$ cat config.mk
export PLATFORM = ihp-sg13g2
export DESIGN_NAME = trinity_tile_exec
export DESIGN_NICKNAME = d
export VERILOG_FILES = /design/src/rtl/trinity_tile_exec.sv
export SDC_FILE = /design/constraint.sdc
export NUM_CORES = 1
export LEC_CHECK = 0
export BUFFER_PORTS_ARGS = -buffer_cell sg13g2_buf_2
export CAP_MARGIN = 20
export CELL_PAD_IN_SITES_DETAIL_PLACEMENT = 1
export CELL_PAD_IN_SITES_GLOBAL_PLACEMENT = 1
export CORE_MARGIN = 20
export CORE_UTILIZATION = 50
export DETAILED_ROUTE_END_ITERATION = 8
export PLACE_DENSITY_LB_ADDON = 0.1
export SLEW_MARGIN = 5
export SYNTH_ARGS = -nofsm -noshare
export SYNTH_HDL_FRONTEND = slang
export SYNTH_SLANG_ARGS = --single-unit
$ cat constraint.sdc
create_clock -name sys_clk -period 6.5 [get_ports sys_clk]
set_clock_uncertainty 0.05 [all_clocks]
set_input_delay 0.325 -clock sys_clk [delete_from_list [all_inputs] [get_ports sys_clk]]
set_output_delay 0.325 -clock sys_clk [all_outputs]
set_load 0.1 [all_outputs]
$ cat src/rtl/trinity_tile_exec.sv
// Trinity tile exec unit: filters broadcast mode/exec frames by group and runs one
// ADD/MUL/MAC/CLR operation per accepted exec pulse on locally supplied operands.
module trinity_tile_exec #(
  parameter logic [1:0] GROUP_ID = 2'b00
) (
  input  logic        sys_clk,
  input  logic        sys_rst_n,
  input  logic [7:0]  bus_in,
  input  logic [7:0]  op_a,
  input  logic [7:0]  op_b,
  output logic [15:0] result,
  output logic [1:0]  result_mode,
  output logic [1:0]  cur_mode,
  output logic        busy,
  output logic        done,
  output logic        overrun,
  output logic [7:0]  exec_count
);

  typedef enum logic {IDLE, RUN} state_t;
  typedef enum logic [1:0] {OP_ADD = 2'b00, OP_MUL = 2'b01, OP_MAC = 2'b10, OP_CLR = 2'b11} op_t;

  state_t      state, state_next;
  op_t         op_mode;
  logic [7:0]  a_q, b_q;
  logic [2:0]  iter;
  logic [15:0] prod, acc;
  logic [15:0] addend, mul_sum, mac_sum, add_sum;
  logic        frame_match, exec_accept, exec_reject, last_iter;
  logic        unused_reserved;

  assign unused_reserved = bus_in[6];

  assign frame_match = bus_in[7] && (bus_in[5:4] == GROUP_ID) && !bus_in[3];
  assign exec_accept = frame_match && bus_in[2] && (state == IDLE);
  assign exec_reject = frame_match && bus_in[2] && (state == RUN);

  // Shift-add multiplier: one bit of b per RUN cycle, LSB first.
  assign addend  = b_q[iter] ? ({8'd0, a_q} << iter) : 16'd0;
  assign mul_sum = prod + addend;
  assign mac_sum = acc + mul_sum;
  assign add_sum = {8'd0, a_q} + {8'd0, b_q};

  assign last_iter = ((op_mode == OP_ADD) || (op_mode == OP_CLR)) ? (iter == 3'd0) : (iter == 3'd7);
  assign busy      = (state == RUN);

  always_ff @(posedge sys_clk or negedge sys_rst_n) begin
    if (!sys_rst_n) state <= IDLE;
    else            state <= state_next;
  end

  always_comb begin
    // NOTE: default assigned first so no path leaves state_next unassigned (no latch).
    state_next = state;
    unique case (state)
      IDLE: if (exec_accept) state_next = RUN;
      RUN:  if (last_iter)   state_next = IDLE;
      default: state_next = IDLE;
    endcase
  end

  // NOTE: every register here, operands included, is async-reset so an aborted
  // operation leaves nothing behind; sequential state uses non-blocking assigns only.
  always_ff @(posedge sys_clk or negedge sys_rst_n) begin
    if (!sys_rst_n) begin
      a_q         <= '0;
      b_q         <= '0;
      op_mode     <= OP_ADD;
      iter        <= '0;
      prod        <= '0;
      acc         <= '0;
      result      <= '0;
      result_mode <= '0;
      cur_mode    <= '0;
      done        <= 1'b0;
      overrun     <= 1'b0;
      exec_count  <= '0;
    end else begin
      done <= 1'b0;
      if (frame_match) cur_mode <= bus_in[1:0];

      if (exec_accept) begin
        a_q        <= op_a;
        b_q        <= op_b;
        op_mode    <= op_t'(bus_in[1:0]);
        iter       <= '0;
        prod       <= '0;
        exec_count <= exec_count + 8'd1;
        overrun    <= 1'b0;
      end else if (exec_reject) begin
        overrun <= 1'b1;
      end

      if (state == RUN) begin
        iter <= iter + 3'd1;
        prod <= mul_sum;
        if (last_iter) begin
          done        <= 1'b1;
          result_mode <= op_mode;
          unique case (op_mode)
            OP_ADD: result <= add_sum;
            OP_MUL: result <= mul_sum;
            OP_MAC: begin
              result <= mac_sum;
              acc    <= mac_sum;
            end
            OP_CLR: begin
              result <= '0;
              acc    <= '0;
            end
            default: result <= result;
          endcase
        end
      end
    end
  end

endmodule

==> summary.md, run 1 <==
| Metric | Value |
|---|---|
| Outcome | `complete, but fails checks` |
| Failing checks | `fanout limit` |
| P_leak | `between 500 and 600 nW` |
| Cell area after synthesis | `11200 µm²` |
| CP max stage cell | `a221oi_1` |
| CTS tree | `done` |
| H-tree levels | `4` |
| Number of cells on the critical path | `21` |
| Wire length on Metal3 | `~9.9 mm` |
| Worst setup EP type | `register` |
| CTS clock-pin slew for the worst setup and hold paths | `30 ps` |
| Number of remaining DRC errors | `0` |
| Clock buffer depth | `2` |
| Unrepaired setup endpoints after global routing | `no` |
| Row count | `38` |
| CP Cell Sequence | `buf_1, buf_1, nor2_1, a22oi_1, nand2b_1, a21oi_1, a221oi_1, a21oi_1, or3_1, a221oi_1, buf_1, nor2_1, a221oi_1, nand3_1, a221oi_1, a22oi_1, or3_1, a221oi_1, nor2_1, xnor2_1, o21ai_1` |
| Most used cell, CP | `a221oi_1` |
| Multi-input logic area | `6230 µm²` |
| Register area share after synthesis | `between 30% and 40%` |
| Layout area overhead | `9.36%` |
| Final worst-path cycle share | `64.6%` |
| Root Buffer | `buf_8` |
| Sequential Area | `4120 µm²` |
| Synthesis Warnings | `1` |
| CP Launch Type | `register` |
| Fmax | `between 200 and 250 MHz` |
| Post-CTS Setup Inserts | `0` |
| Max-slew headroom | `75.6%` |
| First-pass GRT wire length | `39.2 mm` |
| Num CTS Buffers | `17` |
| Slew at the pin closest to its max-slew limit | `between 600 and 700 ps` |
| Tmin final | `4200 ps` |
| Initial antenna violation count | `0` |
| Filler cells | `around 1500` |
| Final hold viol count | `0` |
| Routed length per instance | `roughly 29 µm` |
| Syn Area/Cell | `about 14 µm²` |
| CP peak stage delay | `390 ps` |
| ANT cells | `0` |
| Core Area | `21400 µm²` |
| Nets | `roughly 860` |
| 1st-pass router iterations | `4` |
| Reg2Reg Depth | `21` |
| Final setup viols | `0` |
| Die Y-Extent | `around 190 µm` |
| Clk sink count | `84` |
| Critical path type | `register to register` |
| Worst-Skew Late Latency | `~300 ps` |
| Hold crit path type | `input port to register` |
| Vias in the first global route | `approximately 5900` |
| Via-to-Cell Ratio | `a little under 7` |
| Routed wire length | `between 20 and 25 mm` |
| Starting density of the core | `a little over half` |
| Max IR drop VDD | `3.32 mV` |
| Pin count of the biggest net entering global routing | `17` |
| Max-fanout violation count | `1` |
| #FFs+latches synth | `84` |
| Final Core Density | `57.0%` |
| Hold buffers post-CTS | `0` |
| Die Wd | `roughly 190 µm` |
| Gr usage total | `roughly 9%` |
| Post-DP HPWL | `19.5 mm` |
| CP top delay family | `compound AO/OA/AOI/OAI gates` |
| R2R Setup Slk | `around 2300 ps` |
| Top_reg_cell synth | `dfrbpq_1` |
| Fraction of layout cells with a size suffix above 1 | `under 10%` |
| CP Data Arrival Time | `4310 ps` |
| Post-Syn Instances | `roughly 780` |
| Max_cap viols | `0` |
| Crit Path Max Fanout | `8` |
| Num ports | `57` |
| Buf/Inv on CP | `3` |
| Antenna viol nets, final | `0` |
| Post-CTS Resized | `0` |
| Area of the die | `approximately 36000 µm²` |
| Final GP Congestion | `about 0.53` |
| Grt ovf | `0` |
| Number of port buffers | `55` |
| Synth cell types | `38` |
| Drt first-iter violations | `between 300 and 400` |
| Slew Viols, Final | `0` |
| Synthesized Nets | `804` |
| Metal2 wire length | `~14 mm` |
| Metal4 Wirelength | `~670 µm` |
| WP data required | `6620 ps` |
| Setup TNS | `0 ps` |
| Cell area power density | `about 260 nW/µm²` |
| Tap cells | `0` |
| Hold Path Stages | `3` |
| Via count | `between 5000 and 6000` |
## state kept, by name, summed over array words and instances, names as in the netlist
name / flops
cur_mode: 2
result_mode: 2
busy: 1
prod: 16
b_q: 8
op_mode: 2
a_q: 8
acc: 16
exec_count: 8
overrun: 1
result: 16
iter: 3
done: 1
## report_power, final
part / internal (mW) / total [mW] / switching, mW
Combinational: 0.548 / 1.55 / 0.999
Clock: 0.374 / 0.545 / 0.171
Sequential: 0.940 / 1.07 / 0.133
Total: 1.86 / 3.17 / 1.30
## metal layers
layer,track usage (%),share of wire [%]
Metal4,0.0372,2.7
Metal5,0,0
Metal3,13.2,40
Metal2,25.3,57
## cells in the final DEF, fill, tap and decap left out, drive strengths merged
cell type,synthesis,final
a21o,20,20
nor3,21,21
nor4,7,7
inv,31,43
and4,3,3
xor2,20,20
buf,69,127
nand3b,2,2
mux4,1,1
nor2b,9,9
nand2b,9,9
and2,18,18
or3,8,8
nand4,7,7
a21oi,39,39
and3,15,15
or2,12,12
o21ai,81,81
mux2,34,34
a22oi,36,36
a221oi,10,10
xnor2,53,53
nor2,55,55
nand2,93,93
dfrbpq,84,84
or4,3,3
nand3,38,38
## kinds of logic after synthesis
logic type	synth area share, %
AOI/OAI and AO/OA	16.8
DFF	36.8
muxes	5.87
buffers and inverters	7.46
xor gates and xnor gates	9.48
and+or+nand+nor	23.5
## area by class of cell
class / count / area share [%]
clock buffer: 17 / 6.13
clock inverter: 12 / 0.534
inverter: 31 / 1.38
multi-input combinational: 594 / 51.0
sequential: 84 / 33.6
timing repair buffer: 110 / 7.34
## per-stage QoR
| stage | hold slack [ps] | setup WS, ps | power (mW) | cells | instance area [µm²] |
|---|---|---|---|---|---|
| floorplan | 223 | 3500 | 2.29 | 778 | 11200 |
| global placement | 220 | 2550 | 2.54 | 819 | 11400 |
| detailed placement | 226 | 2350 | 2.61 | 819 | 11400 |
| CTS | 117 | 2350 | 3.17 | 848 | 12200 |
| global route | 134 | 1910 | 3.36 | 848 | 12200 |
| finish | 140 | 2300 | 3.17 | 848 | 12200 |
## Yosys cell counts, types with 6 or more instances
| library cell | instances | share of area (%) |
|---|---|---|
| nand2_1 | 92 | 6.0 |
| dfrbpq_1 | 84 | 37 |
| o21ai_1 | 81 | 6.6 |
| nor2_1 | 53 | 3.4 |
| xnor2_1 | 53 | 6.9 |
| buf_1 | 43 | 2.8 |
| a21oi_1 | 38 | 3.1 |
| nand3_1 | 38 | 3.1 |
| a22oi_1 | 36 | 3.5 |
| mux2_1 | 33 | 5.4 |
| inv_1 | 31 | 1.5 |
| nor3_1 | 21 | 1.7 |
| a21o_1 | 20 | 2.3 |
| xor2_1 | 20 | 2.6 |
| buf_2 | 19 | 1.5 |
| and2_1 | 17 | 1.4 |
| and3_1 | 15 | 1.7 |
| or2_1 | 12 | 0.97 |
| a221oi_1 | 10 | 1.3 |
| nand2b_1 | 9 | 0.73 |
| or3_1 | 8 | 0.91 |
| nand4_1 | 7 | 0.68 |
| nor2b_1 | 7 | 0.57 |
| nor4_1 | 6 | 0.58 |
## path summary, 6_finish.rpt
kind	from	to
max in group asynchronous	sys_rst_n	prod[13]
max	iter[1]	result[15]
min reg2reg	result[2]	result[2]
max reg2reg	iter[1]	result[15]
min	op_a[2]	a_q[2]
min in group asynchronous	sys_rst_n	exec_count[6]
## worst register-to-register path: stages, from the launching register on
cell	delay, ps
dfrbpq_1	260
buf_1	180
buf_1	190
nor2_1	130
a22oi_1	300
nand2b_1	150
a21oi_1	70
a221oi_1	310
a21oi_1	140
or3_1	180
a221oi_1	390
buf_1	250
nor2_1	70
a221oi_1	220
nand3_1	140
a221oi_1	230
a22oi_1	120
or3_1	210
a221oi_1	190
nor2_1	80
xnor2_1	120
o21ai_1	100
No activity file was read; power rests on OpenSTA's default activity.
==> run 2: changes to the inputs <==
--- a/config.mk
+++ b/config.mk
@@ -10,7 +10,7 @@
 export CELL_PAD_IN_SITES_DETAIL_PLACEMENT = 1
 export CELL_PAD_IN_SITES_GLOBAL_PLACEMENT = 1
 export CORE_MARGIN = 20
-export CORE_UTILIZATION = 50
+export CORE_UTILIZATION = 43
 export DETAILED_ROUTE_END_ITERATION = 8
 export PLACE_DENSITY_LB_ADDON = 0.1
 export SLEW_MARGIN = 5
==> constraint.sdc (replaced) <==
create_clock -name sys_clk -period 3.5 [get_ports sys_clk]
set_clock_uncertainty 0.05 [all_clocks]
set_input_delay 0.175 -clock sys_clk [delete_from_list [all_inputs] [get_ports sys_clk]]
set_output_delay 0.175 -clock sys_clk [all_outputs]
set_load 0.1 [all_outputs]
==> run 2 against run 1 <==
  * The run still ends with fanout limit unresolved
  * Fmax is 28% higher
  * Final area up 6.0%
  * Critical path depth down 1
  * Sequential share of layout area decreased by 1.9 points
  * Critical path type unchanged
  * Largest cell class unchanged
  * Highest routed layer unchanged
==> summary.md, run 2 (synthesis gave the netlist of run 1 again) <==
| Metric | Value |
|---|---|
| Most frequent cells in the layout | `buf_1, nand2_1, o21ai_1, dfrbpq_1, buf_2` |
| Via-to-Cell Ratio | `between 6 and 7` |
| Num CTS Buffers | `17` |
| Area of the die | `~41000 µm²` |
| Routed wire length | `around 26 mm` |
| Hold crit path type | `input port to register` |
| Final GP Congestion | `approximately 0.52` |
| CP Cell Sequence | `buf_1, mux2_1, a22oi_1, buf_2, mux2_1, a221oi_1, nand3_1, a21o_1, a22oi_1, o21ai_1, and4_1, a221oi_1, and3_1, or4_1, a22oi_1, or3_1, a221oi_1, nor2_1, xnor2_1, o21ai_1` |
| Initial antenna violation count | `0` |
| Final setup viols | `0` |
| Max_cap viols | `0` |
| Starting density of the core | `~45%` |
| Vias in the first global route | `between 5000 and 6000` |
| Commonest non-fill, non-tap cell in the layout | `buf_1` |
| ANT cells | `0` |
| Row count | `about 40` |
| Routed length per instance | `around 28 µm` |
| Die Wd | `between 200 and 250 µm` |
| Place WS | `-58.3 ps` |
| Total power | `roughly 6.1 mW` |
| Fmax | `~300 MHz` |
| Nets | `941` |
| 1st-pass router iterations | `5` |
| H-tree levels | `4` |
| Post-DP HPWL | `around 20 mm` |
| Crit Path Max Fanout | `6` |
| Layout area overhead | `16.0%` |
| Die Y-Extent | `201 µm` |
| CTS tree | `done` |
| Worst setup EP type | `register` |
| Outcome | `complete, but fails checks` |
| CP peak stage delay | `240 ps` |
| Slew Viols, Final | `0` |
| Wire length on Metal3 | `around 10 mm` |
| Metal2 wire length | `approximately 15 mm` |
| CP Data Arrival Time | `approximately 3400 ps` |
| Core Area | `24900 µm²` |
| CP top delay family | `compound AO/OA/AOI/OAI gates` |
| Num ports | `between 50 and 60` |
| CP max stage cell | `and3_1` |
| Buf/Inv on CP | `2` |
| Number of remaining DRC errors | `0` |
| Critical path type | `register to register` |
| Grt ovf | `0` |
| Clock buffer depth | `2` |
| P_leak | `slightly above 700 nW` |
| Tap cells | `0` |
| Root Buffer | `buf_8` |
| Drt first-iter violations | `about 260` |
| Clk sink count | `84` |
| Max-fanout violation count | `1` |
| First-pass GRT wire length | `39.0 mm` |
| Final worst-path cycle share | `~93%` |
| WP data required | `roughly 3600 ps` |
| Worst-Skew Late Latency | `~300 ps` |
| Fraction of layout cells with a size suffix above 1 | `a little under an eighth` |
| Cell area power density | `474 nW/µm²` |
| Metal4 Wirelength | `770 µm` |
| Via count | `5900` |
| Max-slew headroom | `80.5%` |
| CP Launch Type | `register` |
| Largest regs | `acc: 16 flops, prod: 16 flops, result: 16 flops` |
| Max IR drop VDD | `10.6 mV` |
| Failing checks | `fanout limit` |
| Slew at the pin closest to its max-slew limit | `489 ps` |
| Antenna viol nets, final | `0` |
| Tmin final | `about 3300 ps` |
| Pin count of the biggest net entering global routing | `17` |
| CTS clock-pin slew for the worst setup and hold paths | `30 ps` |
| Number of port buffers | `55` |
| Setup WS post-layout | `~230 ps` |
| Filler cells | `~1800` |
| Gr usage total | `8.40%` |
| Final hold viol count | `0` |
[run 2: cell count changes in the layout (fill, tap and decap cells not counted), sizes merged]
cell         previous run  this run
buf                   127       195
dlygate4sd3             0         9
[run 2: worst paths after layout]
kind                            startpoint            end  slack, ps  cells after the start
worst max-delay path               iter[0]        acc[15]        230                     20
worst min-delay path               op_b[6]         b_q[6]         20                      2
worst max register to register     iter[0]        acc[15]        230                     20
worst min register to register   result[6]      result[6]        230                      2
max in group asynchronous        sys_rst_n         acc[0]       2520                      4
min in group asynchronous        sys_rst_n  exec_count[5]         70                      1
[run 2: through the flow]
| step | hold slack (ps) | instance area (µm²) | setup TNS (ps) | cells | util [%] |
|---|---|---|---|---|---|
| after detailed placement | 230 | 11600 | -134 | 844 | 46.6 |
| after floorplan | 221 | 11200 | 0 | 778 | - |
| after CTS | 1.80 | 12600 | 0 | 886 | 50.4 |
| final | 22.9 | 13000 | 0 | 925 | 52.0 |
| after global placement | 225 | 11600 | 0 | 844 | 46.6 |
| after global routing | 3.46 | 13000 | -108 | 925 | 52.0 |
[run 2: timing repair]
| action | CTS | global route |
|---|---|---|
| resized for setup | 2 | 15 |
| setup endpoints to repair | 3 | 10 |
| setup buffers | 9 | 34 |
| hold buffers | 4 | 5 |
| pin swaps | 1 | 22 |
| hold endpoints to repair | 4 | 5 |
[run 2: where the power goes]
| group | internal, mW | switching, mW | total (mW) |
|---|---|---|---|
| clock | 0.694 | 0.316 | 1.01 |
| sequential | 1.75 | 0.227 | 1.98 |
| combinational | 1.20 | 1.96 | 3.16 |
| total | 3.65 | 2.50 | 6.15 |
[run 2: final cells by class]
cell class | count | area [µm²] | area share (%)
clock buffers | 17 | 749 | 5.78
clock inverters | 12 | 65.3 | 0.504
inverters | 31 | 169 | 1.30
multi-input cells | 594 | 6270 | 48.3
flip-flops and latches | 84 | 4120 | 31.8
repair buffers | 187 | 1600 | 12.3
[run 2: worst register-to-register path, stage delays in order, from the launching register on]
cell	delay (ps)
dfrbpq_2	220
buf_1	90
mux2_1	200
a22oi_1	100
buf_2	130
mux2_1	170
a221oi_1	120
nand3_1	200
a21o_1	170
a22oi_1	160
o21ai_1	120
and4_1	130
a221oi_1	220
and3_1	240
or4_1	130
a22oi_1	80
or3_1	180
a221oi_1	170
nor2_1	70
xnor2_1	110
o21ai_1	90
[run 2: metal layers]
| metal | track usage [%] | up-vias | share of wire, % |
|---|---|---|---|
| Metal2 | 22.7 | 2748 | 58 |
| Metal4 | 0.0441 | 0 | 3.0 |
| Metal3 | 12.0 | 118 | 39 |
| Metal5 | 0 | - | 0 |
| Metal1 | - | 3034 | - |
==> run 3: changes to the inputs <==
--- a/config.mk
+++ b/config.mk
@@ -10,7 +10,9 @@
 export CELL_PAD_IN_SITES_DETAIL_PLACEMENT = 1
 export CELL_PAD_IN_SITES_GLOBAL_PLACEMENT = 1
 export CORE_MARGIN = 20
-export CORE_UTILIZATION = 43
+export CORE_UTILIZATION = 44
+export CTS_BUF_LIST = sg13g2_buf_8
+export CTS_CLUSTER_SIZE = 6
 export DETAILED_ROUTE_END_ITERATION = 8
 export PLACE_DENSITY_LB_ADDON = 0.1
 export SLEW_MARGIN = 5
==> run 3 against run 2 <==
  * The run still ends with fanout limit unresolved
  * Die area shrank 1.8%
  * Worst setup slack got worse by 170 ps
  * Clock power shrank 37%
  * Critical path depth up 4
  * Non-clock buffer count is 5 higher
  * Register-to-register slack lost 170 ps
  * Highest routed layer unchanged
==> summary.md, run 3 (synthesis gave the netlist of run 1 again) <==
| Metric | Value |
|---|---|
| Reg2Reg Depth | `24` |
| Max-slew headroom | `between 80 and 90%` |
| Number of remaining DRC errors | `0` |
| Buf/Inv on CP | `8` |
| Clock buffer depth | `2` |
| Commonest non-fill, non-tap cell in the layout | `buf_1` |
| Largest regs | `acc: 16 flops, prod: 16 flops, result: 16 flops` |
| Pin count of the biggest net entering global routing | `17` |
| Hold buffers post-CTS | `0` |
| WP data required | `between 3000 and 4000 ps` |
| Fmax | `around 290 MHz` |
| Post-Place Cell Area | `~12000 µm²` |
| Clk sink count | `84` |
| Sequential Area | `a little over 4000 µm²` |
| Unrepaired setup endpoints after global routing | `yes` |
| Hold crit path type | `input port to register` |
| Setup TNS | `0 ps` |
| CTS clock-pin slew for the worst setup and hold paths | `~30 ps` |
| Fraction of layout cells with a size suffix above 1 | `between 10% and 20%` |
| Worst setup EP type | `register` |
| Final GP Congestion | `between 0.5 and 0.6` |
| Post-DP HPWL | `20.5 mm` |
| Worst-Skew Late Latency | `roughly 230 ps` |
| Grt ovf | `0` |
| Num CTS Buffers | `17` |
| Filler cells | `~1700` |
| Multi-input logic area | `around 6300 µm²` |
| Tmin final | `approximately 3400 ps` |
| Num ports | `57` |
| Final setup viols | `0` |
| Root Buffer | `buf_8` |
| Slew Viols, Final | `0` |
| Initial antenna violation count | `0` |
| Max_cap viols | `0` |
| Final instance area | `between 10000 and 15000 µm²` |
| ANT cells | `0` |
| Final hold viol count | `0` |
| Outcome | `complete, but fails checks` |
| CP Data Arrival Time | `about 3500 ps` |
| CP peak stage delay | `approximately 240 ps` |
| Tap cells | `0` |
| Final Core Density | `51.5%` |
| 1st-pass router iterations | `4` |
| Number of port buffers | `55` |
| Starting density of the core | `roughly 45%` |
| Die Y-Extent | `199 µm` |
| Total power | `about 6.0 mW` |
| Critical path type | `register to register` |
| Area of the die | `39800 µm²` |
| P_leak | `~720 nW` |
| Cells after DPL | `approximately 840` |
| Vias in the first global route | `5882` |
| Number of cells on the critical path | `24` |
| Final worst-path cycle share | `a little over nine tenths` |
| Most frequent cells in the layout | `buf_1, nand2_1, o21ai_1, dfrbpq_1, buf_2` |
| CP top delay family | `compound AO/OA/AOI/OAI gates` |
| Via count | `5985` |
| H-tree levels | `4` |
| Crit Path Max Fanout | `7` |
| Layout area overhead | `13.4%` |
| Die Wd | `about 200 µm` |
| Routed length per instance | `28.6 µm` |
| First-pass GRT wire length | `40.2 mm` |
| Max IR drop VDD | `around 15 mV` |
| Via-to-Cell Ratio | `6.44` |
| Routed wire length | `~27 mm` |
| Layout Cells excl Fill | `930` |
| Row count | `between 40 and 50` |
| Nets | `about 950` |
| Core Area | `24600 µm²` |
| Gr usage total | `8.73%` |
| Hold Path Stages | `3` |
| CP max stage cell | `dfrbpq_2` |
| Slew at the pin closest to its max-slew limit | `~450 ps` |
| Drt first-iter violations | `approximately 350` |
| CP Launch Type | `register` |
| CP Cell Sequence | `buf_8, mux2_2, a22oi_1, buf_1, nand2_1, a221oi_1, buf_2, buf_1, xnor2_1, buf_2, buf_1, or2_1, nand4_1, a221oi_1, buf_2, buf_8, nand2_2, or4_1, a22oi_1, or3_1, a221oi_1, nor2_1, xnor2_1, o21ai_1` |
| Antenna viol nets, final | `0` |
| CTS tree | `done` |
| Cell area power density | `around 470 nW/µm²` |
| Failing checks | `fanout limit` |
| Max-fanout violation count | `1` |
-- run 3: changes by cell type in the layout (fill, tap and decap cells not counted), sizes merged --
cell	change
dlygate4sd3	-9
buf	+14
-- run 3: power by group --
part           total [mW]  internal, mW  switching, mW
registers            2.00          1.75          0.251
clock network       0.635         0.364          0.271
logic                3.35          1.32           2.04
-- run 3: per-stage QoR --
stage / worst slack (ps) / hold slack [ps]
after CTS: 3.25 / 36.0
after global routing: -173 / 36.6
after global placement: 25.0 / 220
after floorplan: 503 / 221
after detailed placement: -216 / 227
final: 54.0 / 55.3
-- run 3: layer usage --
layer   wire [µm]  track usage, %  vias up
Metal1          -               -     3035
Metal2      15100            23.7     2808
Metal3      10500            12.5      142
Metal4        976               0        0
Metal5          0               0        -
-- run 3: worst paths after layout --
kind                                from            end  slack (ps)
max                              iter[0]        acc[15]          50
min                              op_a[2]         a_q[2]          60
max reg2reg                      iter[0]        acc[15]          50
min reg2reg                exec_count[7]  exec_count[7]         230
max in group asynchronous      sys_rst_n      result[4]        2330
min in group asynchronous      sys_rst_n  exec_count[0]         140
-- run 3: what timing repair did --
item	in CTS	in global routing
setup buffers	14	50
pin swaps	6	34
endpoints found under the setup margin	5	12
gates resized for setup	2	27
cloned	0	0
-- run 3: worst min-delay path, cell delays in order --
cell	delay [ps]
buf_2	60
nand2_1	30
o21ai_1	40
-- run 3: cell type report --
type	count	share of cell area [%]
multi-input cells	594	49.8
flip-flops and latches	84	32.5
repair buffers	192	12.7
clock buffers	17	3.16
inverters	31	1.34
clock inverters	12	0.515
